Note: the PDK is modified. The flow below ran on ASAP7 with modified .lib files, in which the cells' delays, pin capacitances and power were randomly rescaled. The results are therefore not those of the original ASAP7. The other PDK files (.lef, .gds, wire RC) are unchanged.

## src/rtl/regfile_write_arbiter.sv

```systemverilog
// Round-robin write-port arbiter for the 8-entry register file, plus an
// 8-cycle clear sequencer that zeroes every register via the same write port.
module regfile_write_arbiter #(
  parameter int DATA_WIDTH = 8
) (
  input  logic                    clk,
  input  logic                    reset,
  input  logic [3:0]              req,
  input  logic [11:0]             req_addr,
  input  logic [4*DATA_WIDTH-1:0] req_data,
  input  logic                    clr,
  output logic [3:0]              gnt,
  output logic                    wr_en,
  output logic [2:0]              wr_addr,
  output logic [DATA_WIDTH-1:0]   wr_data,
  output logic                    busy
);

  typedef enum logic {IDLE, CLEAR} state_t;

  state_t                  state, state_n;
  logic [1:0]              ptr, ptr_n;
  logic [2:0]              cnt, cnt_n;
  logic [3:0]              gnt_n;
  logic                    wr_en_n;
  logic [2:0]              wr_addr_n;
  logic [DATA_WIDTH-1:0]   wr_data_n;
  logic                    busy_n;

  logic [3:0]              eligible;
  logic [7:0]              doubled;
  logic [3:0]              rotated;
  logic                    hit;
  logic [1:0]              ofs;
  logic [1:0]              winner;

  // Rotate the eligible vector so bit 0 is the requester at ptr; the lowest set bit wins.
  assign eligible = req & ~gnt;
  assign doubled  = {eligible, eligible};
  assign rotated  = doubled[ptr +: 4];
  assign hit      = |rotated;

  always_comb begin
    ofs = '0;
    for (int unsigned i = 4; i > 0; i--) begin
      if (rotated[i-1]) ofs = 2'(i - 1);
    end
    winner = ptr + ofs;
  end

  always_ff @(posedge clk) begin
    if (reset) begin
      state   <= IDLE;
      ptr     <= '0;
      cnt     <= '0;
      gnt     <= '0;
      wr_en   <= 1'b0;
      wr_addr <= '0;
      wr_data <= '0;
      busy    <= 1'b0;
    end else begin
      state   <= state_n;
      ptr     <= ptr_n;
      cnt     <= cnt_n;
      gnt     <= gnt_n;
      wr_en   <= wr_en_n;
      wr_addr <= wr_addr_n;
      wr_data <= wr_data_n;
      busy    <= busy_n;
    end
  end

  always_comb begin
    state_n = state;
    case (state)
      IDLE:    if (clr) state_n = CLEAR;
      CLEAR:   if (cnt == '0) state_n = IDLE;
      default: state_n = IDLE;
    endcase
  end

  // The clear-exit edge (CLEAR with cnt wrapped to 0) falls through to normal arbitration.
  always_comb begin
    gnt_n     = '0;
    wr_en_n   = 1'b0;
    wr_addr_n = wr_addr;
    wr_data_n = wr_data;
    busy_n    = 1'b0;
    ptr_n     = ptr;
    cnt_n     = cnt;
    if (state == IDLE && clr) begin
      busy_n    = 1'b1;
      wr_en_n   = 1'b1;
      wr_addr_n = '0;
      wr_data_n = '0;
      cnt_n     = 3'd1;
    end else if (state == CLEAR && cnt != '0) begin
      busy_n    = 1'b1;
      wr_en_n   = 1'b1;
      wr_addr_n = cnt;
      wr_data_n = '0;
      cnt_n     = cnt + 3'd1;
    end else if (hit) begin
      gnt_n     = 4'b0001 << winner;
      wr_en_n   = 1'b1;
      wr_addr_n = req_addr[3*winner +: 3];
      wr_data_n = req_data[DATA_WIDTH*winner +: DATA_WIDTH];
      ptr_n     = winner + 2'd1;
    end
  end

endmodule

```

## config.mk

```make
export PLATFORM = asap7
export DESIGN_NAME = regfile_write_arbiter
export DESIGN_NICKNAME = d
export VERILOG_FILES = /design/src/rtl/regfile_write_arbiter.sv
export SDC_FILE = /design/constraint.sdc
export NUM_CORES = 1
export LEC_CHECK = 0
export ABC_AREA = 1
export ABC_CLOCK_PERIOD_IN_PS = 250
export BUFFER_PORTS_ARGS = -buffer_cell BUFx2_ASAP7_75t_R
export CAP_MARGIN = 20
export CORE_UTILIZATION = 48
export CORNER = TC
export CTS_CLUSTER_DIAMETER = 8
export DETAILED_ROUTE_END_ITERATION = 10
export MAX_ROUTING_LAYER = M5
export PLACE_DENSITY = 0.88
export SLEW_MARGIN = 20
export SYNTH_ARGS = -nofsm -noshare
export SYNTH_HDL_FRONTEND = slang
export SYNTH_SLANG_ARGS = --single-unit
export TC_NLDM_LIB_FILES = /design/modified/asap7sc7p5t_AO_RVT_TT_nldm_211120.lib /design/modified/asap7sc7p5t_INVBUF_RVT_TT_nldm_220122.lib /design/modified/asap7sc7p5t_OA_RVT_TT_nldm_211120.lib /design/modified/asap7sc7p5t_SIMPLE_RVT_TT_nldm_211120.lib /design/modified/asap7sc7p5t_SEQ_RVT_TT_nldm_220123.lib
```

## constraint.sdc

```tcl
# times in ps, capacitances in fF
create_clock -name clk -period 250 [get_ports clk]
set_input_delay 50 -clock clk [delete_from_list [all_inputs] [get_ports clk]]
set_output_delay 50 -clock clk [all_outputs]
set_load 1 [all_outputs]
```

## asap7_excerpts/config.mk

```make
# Some lines of asap7/config.mk
# The design's config.mk overrides what is set with ?=.
export DONT_USE_CELLS          = *x1p*_ASAP7* *xp*_ASAP7*
export DONT_USE_CELLS          += SDF* ICG*
export IO_PLACER_H             ?= M4
export IO_PLACER_V             ?= M5
export PLACE_DENSITY ?= 0.60
export MIN_ROUTING_LAYER       ?= M2
export MIN_CLK_ROUTING_LAYER   ?= M4
export MAX_ROUTING_LAYER       ?= M7
```

## asap7_excerpts/tech.lef

```lef
# Some lines of asap7/lef/asap7_tech_1x_201209.lef
LAYER M2
  TYPE ROUTING ;
  DIRECTION HORIZONTAL ;
  WIDTH 0.018 ;
  PITCH 0.045 0.036 ;
END M2
LAYER M3
  TYPE ROUTING ;
  DIRECTION VERTICAL ;
  PITCH 0.036 ;
  WIDTH 0.018 ;
END M3
LAYER M4
  TYPE ROUTING ;
  DIRECTION HORIZONTAL ;
  PITCH 0.048 ;
  WIDTH 0.024 ;
END M4
LAYER M5
  TYPE ROUTING ;
  DIRECTION VERTICAL ;
  PITCH 0.048 ;
  WIDTH 0.024 ;
END M5
LAYER M6
  TYPE ROUTING ;
  DIRECTION HORIZONTAL ;
  PITCH 0.064 ;
  WIDTH 0.032 ;
END M6
LAYER M7
  TYPE ROUTING ;
  DIRECTION VERTICAL ;
  PITCH 0.064 ;
  WIDTH 0.032 ;
  TYPE ROUTING ;
  DIRECTION VERTICAL ;
END M7
# Some lines of asap7/lef/asap7sc7p5t_28_R_1x_220121a.lef
SITE asap7sc7p5t
  CLASS CORE ;
  SIZE 0.054 BY 0.270 ;
END asap7sc7p5t
```

## asap7_excerpts/setRC.tcl

```tcl
# Some lines of asap7/setRC.tcl
# Resistance in kohm and capacitance in fF, per um of wire. Final timing uses extracted values instead.
set_layer_rc -layer M2 -resistance 4.62311E-02 -capacitance 1.84542E-01
set_layer_rc -layer M3 -resistance 3.63251E-02 -capacitance 1.53955E-01
set_layer_rc -layer M4 -resistance 2.03083E-02 -capacitance 1.89434E-01
set_layer_rc -layer M5 -resistance 1.93005E-02 -capacitance 1.71593E-01
set_layer_rc -layer M6 -resistance 1.18619E-02 -capacitance 1.76146E-01
set_layer_rc -layer M7 -resistance 1.25311E-02 -capacitance 1.47030E-01
set_wire_rc -signal -resistance 3.23151E-02 -capacitance 1.73323E-01
set_wire_rc -clock -resistance 5.13971E-02 -capacitance 1.44549E-01
```

## asap7_excerpts/modified/cells.lib

```liberty
/* Modified .lib (not the original ASAP7 values) */
/* An excerpt, not the whole library; the values are the modified ones that the flow read. Cells:
   for some kinds of gate, the type with the most total area after synthesis of the first run. Some
   cells of the worst setup path after synthesis of the first run are included. Some of that path's
   arcs have their delay table, with only the index points near the path's slews and loads. Of an
   arc's conditions, only those that set its delay on the path are kept. The other tables are
   samples, cut to their first index points. Units and nominal conditions, the same in each file,
   are given once. Everything else is left out. */
/* /design/modified/asap7sc7p5t_AO_RVT_TT_nldm_211120.lib (modified) */
library (asap7sc7p5t_AO_RVT_TT_nldm_211120) {
  delay_model : table_lookup;
  capacitive_load_unit (1,ff);
  leakage_power_unit : "1pW";
  time_unit : "1ps";
  voltage_unit : "1V";
  nom_voltage : 0.7;
  lu_table_template (delay_template_7x7_x1) {
    variable_1 : input_net_transition;
    variable_2 : total_output_net_capacitance;
  }
  power_lut_template (power_template_7x7_x1) {
    variable_1 : input_transition_time;
    variable_2 : total_output_net_capacitance;
  }
  cell (AOI21x1_ASAP7_75t_R) {
    area : 0.11664;
    leakage_power () {
      value : 152.351;
    }
    pin (Y) {
      direction : output;
      function : "(!A1 * !B) + (!A2 * !B)";
      timing () {
        related_pin : "A2";
        timing_sense : negative_unate;
        timing_type : combinational;
        cell_rise (delay_template_7x7_x1) {
          index_1 ("10, 20, 40");
          index_2 ("1.44, 2.88, 5.76");
          values ( \
            "8.98299, 12.46, 19.393", \
            "10.6452, 14.1467, 21.0767", \
            "13.2408, 17.2601, 24.3789" \
          );
        }
      }
      internal_power () {
        related_pin : "B";
        when : "(!A1 * !A2)";
        rise_power (power_template_7x7_x1) {
          index_1 ("5, 10, 20");
          index_2 ("0.36, 0.72, 1.44");
          values ( \
            "0.207999, 0.211235, 0.215184", \
            "0.203288, 0.207313, 0.210955", \
            "0.203073, 0.203023, 0.204287" \
          );
        }
      }
    }
    pin (A1) {
      direction : input;
      capacitance : 0.878891;
      rise_capacitance : 0.868076;
      fall_capacitance : 0.878891;
    }
    pin (A2) {
      direction : input;
      capacitance : 0.760998;
      rise_capacitance : 0.760998;
      fall_capacitance : 0.760347;
    }
    pin (B) {
      direction : input;
      capacitance : 0.896152;
      rise_capacitance : 0.896152;
      fall_capacitance : 0.894596;
    }
  }
}
/* /design/modified/asap7sc7p5t_INVBUF_RVT_TT_nldm_220122.lib (modified) */
library (asap7sc7p5t_INVBUF_RVT_TT_nldm_211120) {
  lu_table_template (delay_template_7x7_x1) {
    variable_1 : input_net_transition;
    variable_2 : total_output_net_capacitance;
  }
  cell (BUFx12f_ASAP7_75t_R) {
    area : 0.26244;
    leakage_power () {
      value : 1301.49;
    }
    pin (Y) {
      direction : output;
      function : "A";
    }
    pin (A) {
      direction : input;
      capacitance : 2.27259;
      rise_capacitance : 2.27259;
      fall_capacitance : 2.27117;
    }
  }
  cell (BUFx6f_ASAP7_75t_R) {
    area : 0.1458;
    pin (Y) {
      direction : output;
      function : "A";
      timing () {
        related_pin : "A";
        timing_sense : positive_unate;
        timing_type : combinational;
        cell_fall (delay_template_7x7_x1) {
          index_1 ("5, 10, 20, 40");
          index_2 ("5.76, 11.52, 23.04");
          values ( \
            "20.8199, 25.1437, 32.8616", \
            "22.9266, 27.2591, 34.9889", \
            "27.0007, 31.3337, 39.045", \
            "34.0426, 38.5261, 46.3007" \
          );
        }
      }
    }
    pin (A) {
      direction : input;
      capacitance : 1.16678;
      rise_capacitance : 1.16564;
      fall_capacitance : 1.16678;
    }
  }
  cell (INVx1_ASAP7_75t_R) {
    area : 0.04374;
    leakage_power () {
      value : 47.0661;
    }
    pin (Y) {
      direction : output;
      function : "!A";
    }
    pin (A) {
      direction : input;
      capacitance : 0.483544;
      rise_capacitance : 0.483544;
      fall_capacitance : 0.483325;
    }
  }
  cell (INVx3_ASAP7_75t_R) {
    area : 0.0729;
    pin (Y) {
      direction : output;
      function : "!A";
      timing () {
        related_pin : "A";
        timing_sense : negative_unate;
        timing_type : combinational;
        cell_fall (delay_template_7x7_x1) {
          index_1 ("10, 20");
          index_2 ("2.88, 5.76, 11.52");
          values ( \
            "6.00885, 8.26819, 12.8026", \
            "7.91122, 10.7786, 15.4374" \
          );
        }
      }
    }
    pin (A) {
      direction : input;
      capacitance : 1.37815;
      rise_capacitance : 1.37728;
      fall_capacitance : 1.37815;
    }
  }
}
/* /design/modified/asap7sc7p5t_OA_RVT_TT_nldm_211120.lib (modified) */
library (asap7sc7p5t_OA_RVT_TT_nldm_211120) {
  lu_table_template (delay_template_7x7_x1) {
    variable_1 : input_net_transition;
    variable_2 : total_output_net_capacitance;
  }
  power_lut_template (power_template_7x7_x1) {
    variable_1 : input_transition_time;
    variable_2 : total_output_net_capacitance;
  }
  cell (OAI21x1_ASAP7_75t_R) {
    area : 0.11664;
    leakage_power () {
      value : 166.701;
    }
    pin (Y) {
      direction : output;
      function : "(!A1 * !A2) + (!B)";
      timing () {
        related_pin : "B";
        timing_sense : negative_unate;
        timing_type : combinational;
        when : "(!A1 * A2)";
        cell_fall (delay_template_7x7_x1) {
          index_1 ("5, 10, 20, 40");
          index_2 ("1.44, 2.88");
          values ( \
            "7.17248, 10.0545", \
            "8.19892, 11.1102", \
            "10.3543, 13.3674", \
            "13.416, 17.2931" \
          );
        }
      }
      internal_power () {
        related_pin : "B";
        when : "(!A1 * A2)";
        rise_power (power_template_7x7_x1) {
          index_1 ("5, 10");
          index_2 ("0.72, 1.44, 2.88");
          values ( \
            "0.272013, 0.274934, 0.279629", \
            "0.26409, 0.269381, 0.271304" \
          );
        }
      }
    }
    pin (A1) {
      direction : input;
      capacitance : 0.845424;
      rise_capacitance : 0.845424;
      fall_capacitance : 0.833758;
    }
    pin (A2) {
      direction : input;
      capacitance : 0.723898;
      rise_capacitance : 0.723898;
      fall_capacitance : 0.723841;
    }
    pin (B) {
      direction : input;
      capacitance : 0.950524;
      rise_capacitance : 0.948898;
      fall_capacitance : 0.950524;
    }
  }
}
/* /design/modified/asap7sc7p5t_SIMPLE_RVT_TT_nldm_211120.lib (modified) */
library (asap7sc7p5t_SIMPLE_RVT_TT_nldm_211120) {
  lu_table_template (delay_template_7x7_x1) {
    variable_1 : input_net_transition;
    variable_2 : total_output_net_capacitance;
  }
  cell (AND2x2_ASAP7_75t_R) {
    area : 0.08748;
    leakage_power () {
      value : 262.125;
    }
    pin (Y) {
      direction : output;
      function : "(A * B)";
      timing () {
        related_pin : "A";
        timing_sense : positive_unate;
        timing_type : combinational;
        cell_rise (delay_template_7x7_x1) {
          index_1 ("5, 10, 20");
          index_2 ("1.44, 2.88");
          values ( \
            "21.1913, 25.099", \
            "22.5123, 26.4082", \
            "25.0299, 28.9191" \
          );
        }
      }
    }
    pin (A) {
      direction : input;
      capacitance : 0.347995;
      rise_capacitance : 0.347995;
      fall_capacitance : 0.338474;
    }
    pin (B) {
      direction : input;
      capacitance : 0.378952;
      rise_capacitance : 0.378738;
      fall_capacitance : 0.378952;
    }
  }
  cell (NAND2x1_ASAP7_75t_R) {
    area : 0.08748;
    leakage_power () {
      value : 124.993;
    }
    pin (Y) {
      direction : output;
      function : "(!A) + (!B)";
      timing () {
        related_pin : "A";
        timing_sense : negative_unate;
        timing_type : combinational;
        cell_rise (delay_template_7x7_x1) {
          index_1 ("5, 10, 20");
          index_2 ("0.72, 1.44, 2.88");
          values ( \
            "11.5186, 14.8088, 21.2263", \
            "13.4227, 16.8209, 23.217", \
            "17.4833, 20.8175, 27.2928" \
          );
        }
      }
    }
    pin (A) {
      direction : input;
      capacitance : 0.653521;
      rise_capacitance : 0.653521;
      fall_capacitance : 0.629621;
    }
    pin (B) {
      direction : input;
      capacitance : 0.653618;
      rise_capacitance : 0.652636;
      fall_capacitance : 0.653618;
    }
  }
  cell (NOR2x1_ASAP7_75t_R) {
    area : 0.08748;
    leakage_power () {
      value : 79.6009;
    }
    pin (Y) {
      direction : output;
      function : "(!A * !B)";
    }
    pin (A) {
      direction : input;
      capacitance : 0.821115;
      rise_capacitance : 0.790269;
      fall_capacitance : 0.821115;
    }
    pin (B) {
      direction : input;
      capacitance : 0.834088;
      rise_capacitance : 0.834088;
      fall_capacitance : 0.832062;
    }
  }
  cell (NOR2x2_ASAP7_75t_R) {
    area : 0.1458;
    pin (Y) {
      direction : output;
      function : "(!A * !B)";
      timing () {
        related_pin : "B";
        timing_sense : negative_unate;
        timing_type : combinational;
        cell_rise (delay_template_7x7_x1) {
          index_1 ("10, 20, 40");
          index_2 ("1.44, 2.88");
          values ( \
            "8.2095, 10.6849", \
            "10.3154, 13.2883", \
            "13.1328, 17.0114" \
          );
        }
      }
    }
    pin (A) {
      direction : input;
      capacitance : 1.58325;
      rise_capacitance : 1.52736;
      fall_capacitance : 1.58325;
    }
    pin (B) {
      direction : input;
      capacitance : 1.68168;
      rise_capacitance : 1.68168;
      fall_capacitance : 1.67569;
    }
  }
  cell (OR3x1_ASAP7_75t_R) {
    area : 0.08748;
    leakage_power () {
      value : 103.726;
    }
    pin (Y) {
      direction : output;
      function : "(A) + (B) + (C)";
      timing () {
        related_pin : "A";
        timing_sense : positive_unate;
        timing_type : combinational;
        cell_rise (delay_template_7x7_x1) {
          index_1 ("5, 10, 20");
          index_2 ("0.72, 1.44, 2.88");
          values ( \
            "11.9742, 14.7285, 19.9626", \
            "13.4824, 16.2314, 21.4738", \
            "16.0699, 18.8256, 24.0737" \
          );
        }
      }
    }
    pin (A) {
      direction : input;
      capacitance : 0.473207;
      rise_capacitance : 0.473207;
      fall_capacitance : 0.47153;
    }
    pin (B) {
      direction : input;
      capacitance : 0.44245;
      rise_capacitance : 0.433394;
      fall_capacitance : 0.44245;
    }
    pin (C) {
      direction : input;
      capacitance : 0.442678;
      rise_capacitance : 0.432778;
      fall_capacitance : 0.442678;
    }
  }
  cell (XOR2x2_ASAP7_75t_R) {
    area : 0.16038;
    leakage_power () {
      value : 196.222;
    }
    pin (Y) {
      direction : output;
      function : "(A * !B) + (!A * B)";
      timing () {
        related_pin : "A";
        timing_sense : positive_unate;
        timing_type : combinational;
        when : "!B";
        cell_rise (delay_template_7x7_x1) {
          index_1 ("5, 10, 20");
          index_2 ("1.44, 2.88, 5.76");
          values ( \
            "21.5015, 25.1481, 31.3977", \
            "22.6275, 26.2716, 32.5211", \
            "24.7153, 28.3424, 34.5701" \
          );
        }
      }
    }
    pin (A) {
      direction : input;
      capacitance : 0.755086;
      rise_capacitance : 0.688101;
      fall_capacitance : 0.755086;
    }
    pin (B) {
      direction : input;
      capacitance : 0.797065;
      rise_capacitance : 0.797065;
      fall_capacitance : 0.790756;
    }
  }
}
/* /design/modified/asap7sc7p5t_SEQ_RVT_TT_nldm_220123.lib (modified) */
library (asap7sc7p5t_SEQ_RVT_TT_nldm_220123) {
  lu_table_template (delay_template_7x7) {
    variable_1 : input_net_transition;
    variable_2 : total_output_net_capacitance;
  }
  power_lut_template (passive_power_template_7x1) {
    variable_1 : input_transition_time;
  }
  cell (DFFHQNx1_ASAP7_75t_R) {
    area : 0.2916;
    leakage_power () {
      value : 282.577;
    }
    pin (QN) {
      direction : output;
      function : "IQN";
      timing () {
        related_pin : "CLK";
        timing_sense : non_unate;
        timing_type : rising_edge;
        cell_rise (delay_template_7x7) {
          index_1 ("5, 10, 20");
          index_2 ("2.88, 5.76");
          values ( \
            "44.7712, 54.7519", \
            "46.0709, 56.0502", \
            "48.5149, 58.4951" \
          );
        }
      }
    }
    pin (CLK) {
      direction : input;
      capacitance : 0.408273;
      rise_capacitance : 0.408042;
      fall_capacitance : 0.408273;
      internal_power () {
        when : "(!D * !QN)";
        fall_power (passive_power_template_7x1) {
          index_1 ("5, 10, 20");
          values ( \
            "0.59679, 0.593221, 0.587086" \
          );
        }
      }
    }
    pin (D) {
      direction : input;
      capacitance : 0.480587;
      rise_capacitance : 0.480587;
      fall_capacitance : 0.477907;
    }
    ff (IQN,IQNN) {
      clocked_on : "CLK";
      next_state : "!D";
    }
  }
}
```

The following results are with the modified .lib, not the original.
Yosys cells after proc, flatten, opt, wreduce, memory -nomap -nowiden --
Index checks and enable logic that the tools add are counted.
Word-level totals: logic and storage cells 50, output and inout bits 17, bits of input ports 51, bits in registers 23
Operators by class: shift operators 4, multiplexer cells 16, reduce and logical (&&, ||, !) cells 11, add/subtract/negate cells 3, bitwise gates (word level) 6, multiply operators 1
Operators by type and width (number):
- $shiftx A32 B6 Y8 | 1
- $shiftx A12 B5 Y3 | 1
- $mux W1 | 9
- $mux W2 | 4
- $reduce_or A4 Y1 | 2
- $shiftx A8 B3 Y4 | 1
- $mux W3 | 2
- $and A4 B4 Y4 | 1
- $mul A2 B2 Y4 const A | 1
- $not A1 Y1 | 4
- $not A4 Y4 | 1
- $reduce_bool A2 Y1 | 2
- $shl A1 B2 Y4 const A | 1
- $add A3 B1 Y3 const B | 1
- $logic_not A3 Y1 | 1
- $reduce_and A3 Y1 | 1
- $reduce_bool A3 Y1 | 1
- $reduce_or A3 Y1 | 1
- $add A2 B1 Y2 const B | 1
- $add A2 B2 Y2 | 1
- $logic_and A1 B1 Y1 | 2
- $pmux W1 S2 | 1
- $reduce_or A2 Y1 | 1

Longest topological paths before layout --
Gate-level depths: netlist of the first run.
depth in word-level cells 12, gate-level depth with buffers 14

Least setup slack after synthesis of the first run --
No wires, ideal clock.
path kind register to register, from register ptr[0], to register wr_addr[2], cell stages (with the launch flop) 15, arrival time 238.6 ps, library setup time 14.8 ps, setup slack -3.4 ps, path buffers 4, cells stage by stage DFFHQNx1 > BUFx12f > OAI21x1 > AOI21x1 > NOR2x1 > AOI21x1 > AOI211x1 > BUFx6f > NOR2x2 > INVx3 > BUFx12f > BUFx12f > OAI21x1 > AOI22x1 > OAI21x1
Between the ends: cells in the longest elaborated chain, start to end 10
Ends and longest elaborated chain:
- start, declared | line 22 | logic [1:0] ptr, ptr_n;
- start signal, assigned | line 63 | ptr <= ptr_n;
- $shiftx A8 B3 Y4 | line 40 | assign rotated = doubled[ptr +: 4];
- $mux W2 (4 in a row) | line 46 | if (rotated[i-1]) ofs = 2'(i - 1);
- $add A2 B2 Y2 | line 48 | winner = ptr + ofs;
- $mul A2 B2 Y4 | line 106 | wr_addr_n = req_addr[3*winner +: 3];
- $shiftx A12 B5 Y3 | line 106
- $mux W3 | line 103 | end else if (hit) begin
- $mux W3 | line 97 | end else if (state == CLEAR && cnt != '0) begin
- end signal, assigned | line 67 | wr_addr <= wr_addr_n;
- end, declared | line 14 | output logic [2:0] wr_addr,
Parallel ways exist; a longest one is shown, timed or not. The select of a mux whose other input is x is not followed. A chain may end at the register's enable or synchronous reset.

Worst setup path after layout of the first run --
from register ptr[0], to register wr_data[2]
Between the ends: cells in the longest elaborated chain, start to end 7
Ends and longest elaborated chain:
- $shiftx A8 B3 Y4 | line 40
- $mux W2 (4 in a row) | line 46
- $add A2 B2 Y2 | line 48
- $shiftx A32 B6 Y8 | line 107 | wr_data_n = req_data[DATA_WIDTH*winner +: DATA_WIDTH];
- end signal, assigned | line 68 | wr_data <= wr_data_n;
- end, declared | line 15 | output logic [DATA_WIDTH-1:0] wr_data,
Parallel ways exist; a longest one is shown, timed or not.

The excerpt's cells in the synthesized netlist of the first run --
Cells by type:
- DFFHQNx1 | number 22, total area 6.415 um2
- AOI21x1 | number 40, total area 4.666 um2
- OAI21x1 | number 35, total area 4.082 um2
- INVx1 | number 57, total area 2.493 um2
- AND2x2 | number 16, total area 1.400 um2
- NAND2x1 | number 16, total area 1.400 um2
- NOR2x1 | number 15, total area 1.312 um2
- BUFx12f | number 3, total area 0.787 um2
- BUFx6f | number 2, total area 0.292 um2
- NOR2x2 | number 2, total area 0.292 um2
- OR3x1 | number 2, total area 0.175 um2
- XOR2x2 | number 1, total area 0.160 um2
- INVx3 | number 1, total area 0.073 um2
- other types (13) | number 48, total area 5.001 um2
- all cells | number 260, total area 28.548 um2

Worst setup path after synthesis of the first run, arc by arc --
No wires, ideal clock.
Start of the path: path kind register to register, clock arrival at the launching flip-flop 0.0 ps
Arcs:
- DFFHQNx1 | pins CLK->QN, edge in and out rise->rise, input transition 0.0 ps, load capacitance 4.55 fF, cell delay 49.3 ps, output arrival 49.3 ps
- BUFx12f | pins A->Y, edge in and out rise->rise, input transition 38.1 ps, load capacitance 9.03 fF, cell delay 30.0 ps, output arrival 79.3 ps
- OAI21x1 | pins B->Y, edge in and out rise->fall, input transition 14.8 ps, load capacitance 1.52 fF, cell delay 9.4 ps, output arrival 88.7 ps
- AOI21x1 | pins A2->Y, edge in and out fall->rise, input transition 11.2 ps, load capacitance 1.53 fF, cell delay 9.4 ps, output arrival 98.1 ps
- NOR2x1 | pins A->Y, edge in and out rise->fall, input transition 13.9 ps, load capacitance 0.89 fF, cell delay 10.2 ps, output arrival 108.3 ps
- AOI21x1 | pins B->Y, edge in and out fall->rise, input transition 10.6 ps, load capacitance 2.24 fF, cell delay 11.2 ps, output arrival 119.5 ps
- AOI211x1 | pins B->Y, edge in and out rise->fall, input transition 16.4 ps, load capacitance 1.17 fF, cell delay 8.4 ps, output arrival 128.0 ps
- BUFx6f | pins A->Y, edge in and out fall->fall, input transition 16.3 ps, load capacitance 8.42 fF, cell delay 27.5 ps, output arrival 155.4 ps
- NOR2x2 | pins B->Y, edge in and out fall->rise, input transition 16.5 ps, load capacitance 2.76 fF, cell delay 12.1 ps, output arrival 167.6 ps
- INVx3 | pins A->Y, edge in and out rise->fall, input transition 15.3 ps, load capacitance 2.88 fF, cell delay 7.0 ps, output arrival 174.6 ps
- BUFx12f | pins A->Y, edge in and out fall->fall, input transition 7.5 ps, load capacitance 5.69 fF, cell delay 19.7 ps, output arrival 194.3 ps
- BUFx12f | pins A->Y, edge in and out fall->fall, input transition 9.8 ps, load capacitance 6.95 fF, cell delay 21.3 ps, output arrival 215.6 ps
- OAI21x1 | pins A2->Y, edge in and out fall->rise, input transition 10.7 ps, load capacitance 0.87 fF, cell delay 8.6 ps, output arrival 224.2 ps
- AOI22x1 | pins B2->Y, edge in and out rise->fall, input transition 10.9 ps, load capacitance 0.72 fF, cell delay 7.0 ps, output arrival 231.2 ps
- OAI21x1 | pins A2->Y, edge in and out fall->rise, input transition 10.0 ps, load capacitance 0.48 fF, cell delay 7.4 ps, output arrival 238.6 ps
End of the path: arrival time 238.6 ps, required time 235.2 ps, setup slack -3.4 ps

The following results are with the modified .lib, not the original.
==> impl_metrics.tcl, run 1 <==
set metrics [dict create \
    post_synth.cell_area_avg_sq_um 0.110 \
    synth.ff_latch_count 22 \
    final_net_count 382 \
    outcome "finished clean" \
    critPathRequiredTime_ps 296 \
    irDropWorstVdd_mv 6.55 \
    n_antenna_cell 0 \
    worst_pin_slew_ps 42.3 \
    critPathArrivalTime_ps 286 \
    dp_hpwl_um 475 \
    internal_power_mw 0.447 \
    finClkSkew_ps 4.67 \
    mostFrequentLayoutCell "BUFx2_ASAP7_75t_R" \
    p_switching_mw 0.387 \
    yosysWarnings 1 \
    die_h_um 9.71 \
    die_footprint_sq_um 94.3 \
    maximum_number_of_pins_on_one_net_before_global_route_repair 30 \
    drt_wl_total_um 536 \
    drt-vias-per-instance 5.70 \
    numCtsBuffers 3 \
    share_of_synthesized_area_occupied_by_flip_flops_and_latches 0.225 \
    first_global_vias 2279 \
    post_synth_num_cell_types 26 \
    power_per_cell_area_nw_per_um2 23800 \
    global_route.overflow_total 0 \
    dpl_cell_area_sq_um 34.6 \
    max-cap-violations 0 \
    first_pass_iters 3 \
    synth_largest_area_cell "DFFHQNx1_ASAP7_75t_R" \
    clock_power_share 0.071 \
    layout.cells.most_common_list "70 x BUFx2_ASAP7_75t_R, 56 x INVx1_ASAP7_75t_R, 40 x AOI21x1_ASAP7_75t_R" \
    setup_repair_after_global_routing_missed_its_margin "no" \
    setup.worst_path.end_class "register" \
    routedLengthm2_um 200 \
    cp_common_cell "AOI21x1_ASAP7_75t_R" \
    fmaxAchievable_ghz 4.17 \
    drive_gt1_frac 0.345 \
    tritoncts_clock_tree "done" \
    setup_viol 0 \
    sort_of_element_at_the_start_of_the_critical_path "register" \
    area.growth.synth_to_final_pct 22.8 \
    globalplace.congestion 0.628 \
    cts.htree.levels 1 \
    vias 2200 \
    synthesis.area_sq_um 28.5 \
    drt-initial-drc-count 22 \
    leakagePower_nw 37.6 \
    timing.setup.critical_path_class "register to register" \
    cp_cell_sequence "BUFx6f, AOI21x1, INVx1, AOI21x1, NOR2x1, AOI21x1, OAI21x1, INVx2, NOR2x2, INVx4, AND2x2, OAI21x1, AOI21x1" \
    finalWorstPathRequiredPeriod_ps 240 \
    buffer_ports.inserted 67 \
    numClockSinks 22 \
    finalInstanceArea_sq_um 35.1 \
    route.detailed.drc 0 \
    m4WireLength_um 48 \
    cp_peak_stage_delay_ps 47 \
    design.portCount 68 \
    maxSlewHeadroom 0.868 \
    clock_tree.root_cell "BUFx2_ASAP7_75t_R" \
    critical_path.slowest_cell "DFFHQNx1_ASAP7_75t_R" \
    clockBufferDepth 2 \
    setup_total_negative_slack_ps 0 \
    path_max_fanout 29 \
    timing_hold_violations_final 0 \
    syn-instance-count 260 \
    clk-insertion-delay-late_ps 54 \
    seqPwrFrac 0.206 \
    detail_route.wl_per_cell_um 1.39 \
    netlist.area_leader.share 0.225 \
    die_width_um 9.71 \
    clkSlewWorstSetupHoldPaths_ps 40 \
    grt_pass1_wl_um 957 \
    ys.flop_type "DFFHQNx1_ASAP7_75t_R" \
    num_rows 28 \
    netlist_top_cells_area "DFFHQNx1_ASAP7_75t_R 22%, AOI21x1_ASAP7_75t_R 16%, OAI21x1_ASAP7_75t_R 14%" \
    post_route_ant_nets 0 \
    m3_length_um 261 \
    final_min_period_over_clock_period 0.960 \
    drv_slew 0 \
    switching_share 0.464 \
    core_box_area_sq_um 58.0 \
    maxUsedRoutingLayer "M5" \
    tightest_hold_check_type "primary input to register" \
    initial_cell_density_of_the_core 0.492 \
    syn-num-nets 311 \
    post-route-util 0.605 \
    grt_usage 0.0961 \
    async_flop_share 0 \
    pwr-share-comb 0.724 \
]
==> power by group through the flow <==
stage	clock, mW	combinational [mW]	sequential [mW]
after detailed placement	0	0.604	0.177
after global placement	0	0.597	0.177
final	0.0590	0.604	0.172
after CTS	0.0595	0.605	0.172
after global routing	0.0633	0.642	0.173
after floorplan	0	0.553	0.176
==> cell families (layout without fill, tap and decap cells) <==
| family | Yosys count | after routing | share of synthesized area |
|---|---|---|---|
| buffers and inverters | 76 | 146 | 0.162 |
| DFF | 22 | 22 | 0.225 |
| and+or+nand+nor | 60 | 60 | 0.196 |
| xor gates and xnor gates | 1 | 1 | 0.00562 |
| AOI/OAI and AO/OA | 101 | 101 | 0.412 |
==> synth_stat cells, types with 3 or more instances <==
master and n:
OAI21x1_ASAP7_75t_R 35, BUFx2_ASAP7_75t_R 7, INVx1_ASAP7_75t_R 57, AO21x1_ASAP7_75t_R 13, NOR2x1_ASAP7_75t_R 15, AOI211x1_ASAP7_75t_R 4, BUFx12f_ASAP7_75t_R 3, AND3x1_ASAP7_75t_R 6
NAND2x1_ASAP7_75t_R 16, AOI21x1_ASAP7_75t_R 40, INVx2_ASAP7_75t_R 3, DFFHQNx1_ASAP7_75t_R 22, AND2x2_ASAP7_75t_R 16, OA21x2_ASAP7_75t_R 3, NOR3x1_ASAP7_75t_R 3
==> through the flow <==
stage	worst slack [ps]	std cells	hold WS [ps]	power, mW
after CTS	5.97	385	5.11	0.836
after detailed placement	10.5	381	42.3	0.781
after global routing	0.277	386	3.99	0.879
final	10.1	386	5.18	0.835
after global placement	14.8	381	41.7	0.774
after floorplan	-2.78	260	40.9	0.729
==> timing repair <==
| item | in CTS | in global routing |
|---|---|---|
| setup buffers | 0 | 1 |
| setup endpoints to repair | 0 | 9 |
| hold buffers | 0 | 0 |
| resized for setup | 0 | 2 |
==> area by class of cell <==
class | instances | area (sq um)
clock buffer | 4 | 0.394
fill | 314 | 22.9
inverter | 61 | 2.77
multi-input combinational | 162 | 17.5
sequential | 22 | 6.42
tap | 56 | 1.63
timing repair buffer | 81 | 6.34
==> registers in the layout (all words and copies together) (netlist names) <==
signal / flops
busy: 1
cnt: 3
gnt: 4
ptr: 2
wr_addr: 3
wr_data: 8
wr_en: 1
==> per-layer routing <==
metal | GRT usage | vias up
M1 | - | 966
M6 | - | 0
M5 | 0.0215 | 0
M7 | - | -
M2 | 0.155 | 1103
M3 | 0.149 | 103
M4 | 0.0333 | 28
==> critical path, delay by kind of cell (launching register included) <==
kind	cells	cell delay [ps]
buffers and inverters	4	65
AOI/OAI and AO/OA	6	58
DFF	1	47
and+or+nand+nor	3	53
==> worst paths after layout <==
path | start | to | slack (ps) | cells past startpoint
worst min register to register | wr_data[4]$_SDFFE_PP0P_ | wr_data[4]$_SDFFE_PP0P_ | 40 | 2
worst min-delay path | reset | ptr[1]$_SDFFE_PP0P_ | 5 | 2
worst max-delay path | ptr[0]$_SDFFE_PP0P_ | wr_data[2]$_SDFFE_PP0P_ | 10 | 13
worst max register to register | ptr[0]$_SDFFE_PP0P_ | wr_data[2]$_SDFFE_PP0P_ | 10 | 13
Note: power is estimated with default switching activity, not from simulation.
==> run 2, diff against run 1 <==
--- a/config.mk
+++ b/config.mk
@@ -6,15 +6,15 @@
 export NUM_CORES = 1
 export LEC_CHECK = 0
 export ABC_AREA = 1
-export ABC_CLOCK_PERIOD_IN_PS = 250
+export ABC_CLOCK_PERIOD_IN_PS = 300
 export BUFFER_PORTS_ARGS = -buffer_cell BUFx2_ASAP7_75t_R
 export CAP_MARGIN = 20
-export CORE_UTILIZATION = 48
+export CORE_UTILIZATION = 25
 export CORNER = TC
 export CTS_CLUSTER_DIAMETER = 8
 export DETAILED_ROUTE_END_ITERATION = 10
 export MAX_ROUTING_LAYER = M5
-export PLACE_DENSITY = 0.88
+export PLACE_DENSITY = 0.55
 export SLEW_MARGIN = 20
 export SYNTH_ARGS = -nofsm -noshare
 export SYNTH_HDL_FRONTEND = slang
==> constraint.sdc (replaced) <==
# times in ps, capacitances in fF
create_clock -name clk -period 300 [get_ports clk]
set_input_delay 60 -clock clk [delete_from_list [all_inputs] [get_ports clk]]
set_output_delay 60 -clock clk [all_outputs]
set_load 1 [all_outputs]
The following results are with the modified .lib, not the original.
==> run 2 against run 1 <==
Sequential share of layout area rose by 0.22 points. Flip-flop and latch count did not move. Count of clock-buffer cells in the layout down 1. Clock power is 16% lower. Final cell count is 3.4% higher. Non-clock buffer count shrank 9.
==> impl_metrics.tcl, run 2 (synthesized netlist as in run 1, its figures left out) <==
set metrics [dict create \
    setup_viol 0 \
    cts_setup_buffers 0 \
    finClkSkew_ps 2.83 \
    dpl_cell_area_sq_um 34.3 \
    maximum_number_of_pins_on_one_net_before_global_route_repair 30 \
    finalWorstPathRequiredPeriod_ps 277 \
    die_footprint_sq_um 161 \
    critPathArrivalTime_ps 330 \
    worst_r2r_end "wr_data[2]$_SDFFE_PP0P_" \
    switching_share 0.487 \
    cp_cell_sequence "INVx1, AOI21x1, OAI21x1, OAI21x1, AOI21x1, OAI21x1, INVx2, NOR2x2, BUFx3, AND2x2, OAI21x1, AOI21x1" \
    n_antenna_cell 0 \
    multiInputGateArea_sq_um 17.5 \
    outcome "finished clean" \
    first_pass_iters 2 \
    num_rows 39 \
    cts_resized 0 \
    worst_pin_slew_ps 84.5 \
    critical_path.slowest_cell "DFFHQNx1_ASAP7_75t_R" \
    final_net_count 373 \
    largest_registers "wr_data (8), gnt (4)" \
    power.total_mw 0.663 \
    cp_peak_stage_delay_ps 76 \
    max-cap-violations 0 \
    clockBufferDepth 2 \
    initial_cell_density_of_the_core 0.255 \
    p_switching_mw 0.323 \
    pwr-share-comb 0.695 \
    drive_gt1_frac 0.324 \
    clkSlewWorstSetupHoldPaths_ps 27 \
    worst-r2r-setup-slack_ps 23 \
    setup.worst_path.end_class "register" \
    place_ws_ps 23.2 \
    worst_path_dominant_cell_family "buffers and inverters" \
    largest_register_ffs 8 \
    die_width_um 12.7 \
    largest-register "wr_data" \
    vias 2190 \
    setup_repair_after_global_routing_missed_its_margin "no" \
    drv_slew 0 \
    core_box_area_sq_um 112 \
    internal_power_mw 0.340 \
    worstRegToRegCells 12 \
    maxSlewHeadroom 0.736 \
    r2r_start "ptr[0]$_SDFFE_PP0P_" \
    seqPwrFrac 0.230 \
    fmaxAchievable_ghz 3.61 \
    power_per_cell_area_nw_per_um2 19100 \
    tritoncts_clock_tree "done" \
    setup_total_negative_slack_ps 0 \
    critPathRequiredTime_ps 353 \
    drt-vias-per-instance 5.49 \
    leakagePower_nw 34.4 \
    dp_hpwl_um 523 \
    post_route_ant_nets 0 \
    cts.htree.levels 1 \
    crit_buf_inv 3 \
    drt_wl_total_um 603 \
    sequential_cell_area_sq_um 6.42 \
    tightest_hold_check_type "primary input to register" \
    timing_hold_violations_final 0 \
    route.detailed.drc 0 \
    drt-initial-drc-count 20 \
    final_min_period_over_clock_period 0.924 \
    mostFrequentLayoutCell "BUFx2_ASAP7_75t_R" \
    min_from "reset" \
    clk-insertion-delay-late_ps 61 \
    clock_tree.root_cell "BUFx4_ASAP7_75t_R" \
    min_delay_worst_endpoint "ptr[1]$_SDFFE_PP0P_" \
    global_route.overflow_total 0 \
    post_cts_hold_buffer_count 0 \
    die_h_um 12.7 \
    path_max_fanout 12 \
    first_global_vias 2212 \
    grt_usage 0.0607 \
    sort_of_element_at_the_start_of_the_critical_path "register" \
    finalInstanceArea_sq_um 34.7 \
    detail_route.wl_per_cell_um 1.51 \
    clock_power_share 0.075 \
    design.portCount 68 \
    numClockSinks 22 \
    irDropWorstVdd_mv 3.95 \
    numCtsBuffers 3 \
    timing.final.ws_setup_ps 22.7 \
    buffer_ports.inserted 67 \
    timing.hold.worst_path_depth 2 \
    area.growth.synth_to_final_pct 21.4 \
    timing.setup.critical_path_class "register to register" \
    fill_cells 562 \
    cp_common_cell "OAI21x1_ASAP7_75t_R" \
    layout.cells.most_common_list "67 x BUFx2_ASAP7_75t_R, 57 x INVx1_ASAP7_75t_R, 40 x AOI21x1_ASAP7_75t_R" \
    grt_pass1_wl_um 976 \
    post-route-util 0.309 \
    globalplace.congestion 0.590 \
]
-- run 2: through the flow --
| step | hold WS, ps | instances |
|---|---|---|
| floorplan | 40.9 | 260 |
| finish | 12.7 | 399 |
| global route | 10.3 | 399 |
| global placement | 41.9 | 395 |
| CTS | 11.6 | 399 |
| detailed placement | 41.8 | 395 |
-- run 2: worst register-to-register path, stage delays in order, from the launching register on --
cell                  delay, ps
DFFHQNx1_ASAP7_75t_R         76
INVx1_ASAP7_75t_R            28
AOI21x1_ASAP7_75t_R          12
OAI21x1_ASAP7_75t_R           7
OAI21x1_ASAP7_75t_R           9
AOI21x1_ASAP7_75t_R          12
OAI21x1_ASAP7_75t_R          18
INVx2_ASAP7_75t_R            16
NOR2x2_ASAP7_75t_R           13
BUFx3_ASAP7_75t_R            34
AND2x2_ASAP7_75t_R           30
OAI21x1_ASAP7_75t_R           7
AOI21x1_ASAP7_75t_R           7
-- run 2: worst max-delay path by stage --
stage	start	cells past startpoint	end	slack, ps
after global routing	ptr[0]$_SDFFE_PP0P_	12	wr_data[1]$_SDFFE_PP0P_	7
after global placement	ptr[0]$_SDFFE_PP0P_	12	wr_data[2]$_SDFFE_PP0P_	30
final	ptr[0]$_SDFFE_PP0P_	12	wr_data[2]$_SDFFE_PP0P_	23
after CTS	ptr[0]$_SDFFE_PP0P_	12	wr_data[0]$_SDFFE_PP0P_	22
after floorplan	ptr[0]$_SDFFE_PP0P_	14	wr_addr[2]$_SDFFE_PP0P_	47
after detailed placement	ptr[0]$_SDFFE_PP0P_	12	wr_data[4]$_SDFFE_PP0P_	23
-- run 2: layout make-up --
class                      count  area share
clock buffer                   3     0.00883
tap                           78      0.0656
sequential                    22       0.185
timing repair buffer          72       0.154
clock inverter                 1     0.00252
inverter                      61      0.0791
multi-input combinational    162       0.505
-- run 2: power by group through the flow --
stage | logic, mW | registers [mW] | clock network (mW)
6_report | 0.461 | 0.153 | 0.0494
5_1_grt | 0.494 | 0.155 | 0.0538
4_1_cts | 0.469 | 0.153 | 0.0508
3_5_place_dp | 0.468 | 0.157 | 0
3_3_place_gp | 0.465 | 0.157 | 0
2_1_floorplan | 0.460 | 0.147 | 0
-- run 2: metal layers --
layer	track usage	vias up	wire length (um)
M1	-	948	-
M7	-	-	0
M3	0.0876	99	272
M5	0.0139	0	25
M6	-	0	0
M4	0.0216	35	51
M2	0.105	1108	254
==> run 3, diff against run 2 <==
--- a/config.mk
+++ b/config.mk
@@ -13,7 +13,6 @@
 export CORNER = TC
 export CTS_CLUSTER_DIAMETER = 8
 export DETAILED_ROUTE_END_ITERATION = 10
-export MAX_ROUTING_LAYER = M5
 export PLACE_DENSITY = 0.55
 export SLEW_MARGIN = 20
 export SYNTH_ARGS = -nofsm -noshare
The following results are with the modified .lib, not the original.
==> run 3 against run 2 <==
Via count is essentially flat. Worst hold slack lost 1.3 ps. Core utilization is the same. Clock power grew 2%. Sequential power is essentially flat. Die area is the same. Flip-flop and latch count is the same.
==> impl_metrics.tcl, run 3 (synthesized netlist as in run 1, its figures left out) <==
set metrics [dict create \
    outcome "finished clean" \
    fmaxAchievable_ghz 3.61 \
    first_global_vias 2271 \
    final_min_period_over_clock_period 0.923 \
    cp_cell_sequence "INVx1, AOI21x1, OAI21x1, OAI21x1, AOI21x1, OAI21x1, INVx2, NOR2x2, BUFx3, AND2x2, OAI21x1, AOI21x1" \
    setup_viol 0 \
    grt_pass1_wl_mm 1.01 \
    global_route.overflow_total 0 \
    place_ws_ps 23.8 \
    critPathRequiredTime_ps 354 \
    cts_setup_buffers 0 \
    place.detailed.instances 395 \
    drive_gt1_frac 0.324 \
    min_delay_worst_endpoint "ptr[1]$_SDFFE_PP0P_" \
    num_rows 39 \
    cp_common_cell "OAI21x1_ASAP7_75t_R" \
    layout.cells.most_common_list "67 x BUFx2_ASAP7_75t_R, 57 x INVx1_ASAP7_75t_R, 40 x AOI21x1_ASAP7_75t_R" \
    area.growth.synth_to_final_pct 21.4 \
    r2r_start "ptr[0]$_SDFFE_PP0P_" \
    post_cts_hold_buffer_count 0 \
    clkSlewWorstSetupHoldPaths_ps 29 \
    globalplace.congestion 0.555 \
    cp_peak_stage_delay_ps 76 \
    first_pass_iters 3 \
    die_footprint_sq_um 161 \
    crit_path_start "ptr[0]$_SDFFE_PP0P_" \
    finalHoldWorstSlack_ps 11.5 \
    clk-insertion-delay-late_ps 62 \
    die_width_um 12.7 \
    numCtsBuffers 3 \
    drt-vias-per-instance 5.49 \
    final_net_count 373 \
    worstRegToRegCells 12 \
    finClkSkew_ps 3.69 \
    power_per_cell_area_nw_per_um2 19100 \
    timing.final.ws_setup_ps 23.2 \
    n_antenna_cell 0 \
    leakagePower_nw 34.4 \
    drt_wl_total_um 602 \
    finalWorstPathRequiredPeriod_ps 277 \
    worst-r2r-setup-slack_ps 23 \
    timing_hold_violations_final 0 \
    fill_cells 559 \
    path_max_fanout 12 \
    maximum_number_of_pins_on_one_net_before_global_route_repair 30 \
    clock_tree.root_cell "BUFx4_ASAP7_75t_R" \
    detail_route.wl_per_cell_um 1.51 \
    tritoncts_clock_tree "done" \
    worst_pin_slew_ps 83.8 \
    grt_usage 0.0475 \
    stdcell_count 399 \
    core_box_area_sq_um 112 \
    drt-initial-drc-count 1 \
    min_from "reset" \
    cts_resized 0 \
    post_route_ant_nets 0 \
    largest_register_ffs 8 \
    worst_r2r_end "wr_data[4]$_SDFFE_PP0P_" \
    drv_slew 0 \
    setup_total_negative_slack_ps 0 \
    mostFrequentLayoutCell "BUFx2_ASAP7_75t_R" \
    maxSlewHeadroom 0.738 \
    max-cap-violations 0 \
    timing.hold.worst_path_depth 2 \
    buffer_ports.inserted 67 \
    route.detailed.drc 0 \
    dpl_cell_area_sq_um 34.3 \
    largest_registers "wr_data (8), gnt (4)" \
    clockBufferDepth 2 \
    tightest_hold_check_type "primary input to register" \
    timing.setup.critical_path_class "register to register" \
    power.total_mw 0.663 \
    cts.htree.levels 1 \
    irDropWorstVdd_mv 3.96 \
    largest-register "wr_data" \
    vias 2189 \
    post-route-util 0.309 \
    die_h_um 12.7 \
    critical_path.slowest_cell "DFFHQNx1_ASAP7_75t_R" \
    dp_hpwl_um 525 \
    initial_cell_density_of_the_core 0.255 \
    design.portCount 68 \
    sort_of_element_at_the_start_of_the_critical_path "register" \
    numClockSinks 22 \
    setup_repair_after_global_routing_missed_its_margin "no" \
    critPathArrivalTime_ps 331 \
    finalInstanceArea_sq_um 34.7 \
    setup.worst_path.end_class "register" \
]
run 3: worst max-delay path: cells and delay by family (launching register included):
family,cells,cell delay (ps)
and+or+nand+nor,2,41
DFF,1,76
AOI/OAI and AO/OA,7,72
buffers and inverters,3,77
run 3: area by class of cell:
| class | count | area, sq um | share of cell area |
|---|---|---|---|
| Multi-Input combinational cell | 162 | 17.5 | 0.505 |
| Clock inverter | 1 | 0.0875 | 0.00252 |
| Inverter | 61 | 2.74 | 0.0791 |
| Timing Repair Buffer | 72 | 5.32 | 0.154 |
| Sequential cell | 22 | 6.42 | 0.185 |
| Clock buffer | 3 | 0.306 | 0.00883 |
| Tap cell | 78 | 2.27 | 0.0656 |
run 3: power breakdown:
part	total [mW]	internal (mW)	leakage, nW	switching [mW]
combinational	0.460	0.186	27.7	0.274
sequential	0.153	0.130	6.06	0.0222
clock	0.0505	0.0234	0.664	0.0272
total	0.663	0.340	34.4	0.323
run 3: worst max path at each step:
| stage | end | depth (start not counted) | slack, ps |
|---|---|---|---|
| global route | wr_data[4]$_SDFFE_PP0P_ | 12 | 8 |
| detailed placement | wr_data[4]$_SDFFE_PP0P_ | 12 | 24 |
| finish | wr_data[4]$_SDFFE_PP0P_ | 12 | 23 |
| CTS | wr_data[4]$_SDFFE_PP0P_ | 12 | 24 |
| global placement | wr_data[2]$_SDFFE_PP0P_ | 12 | 30 |
| floorplan | wr_addr[2]$_SDFFE_PP0P_ | 14 | 47 |
run 3: routing by layer:
metal,up-vias,track usage,wire length (um)
M4,26,0.0285,67
M1,948,-,-
M2,1108,0.103,238
M7,-,0,0
M3,107,0.0889,271
M6,0,0,0
M5,0,0.0127,23
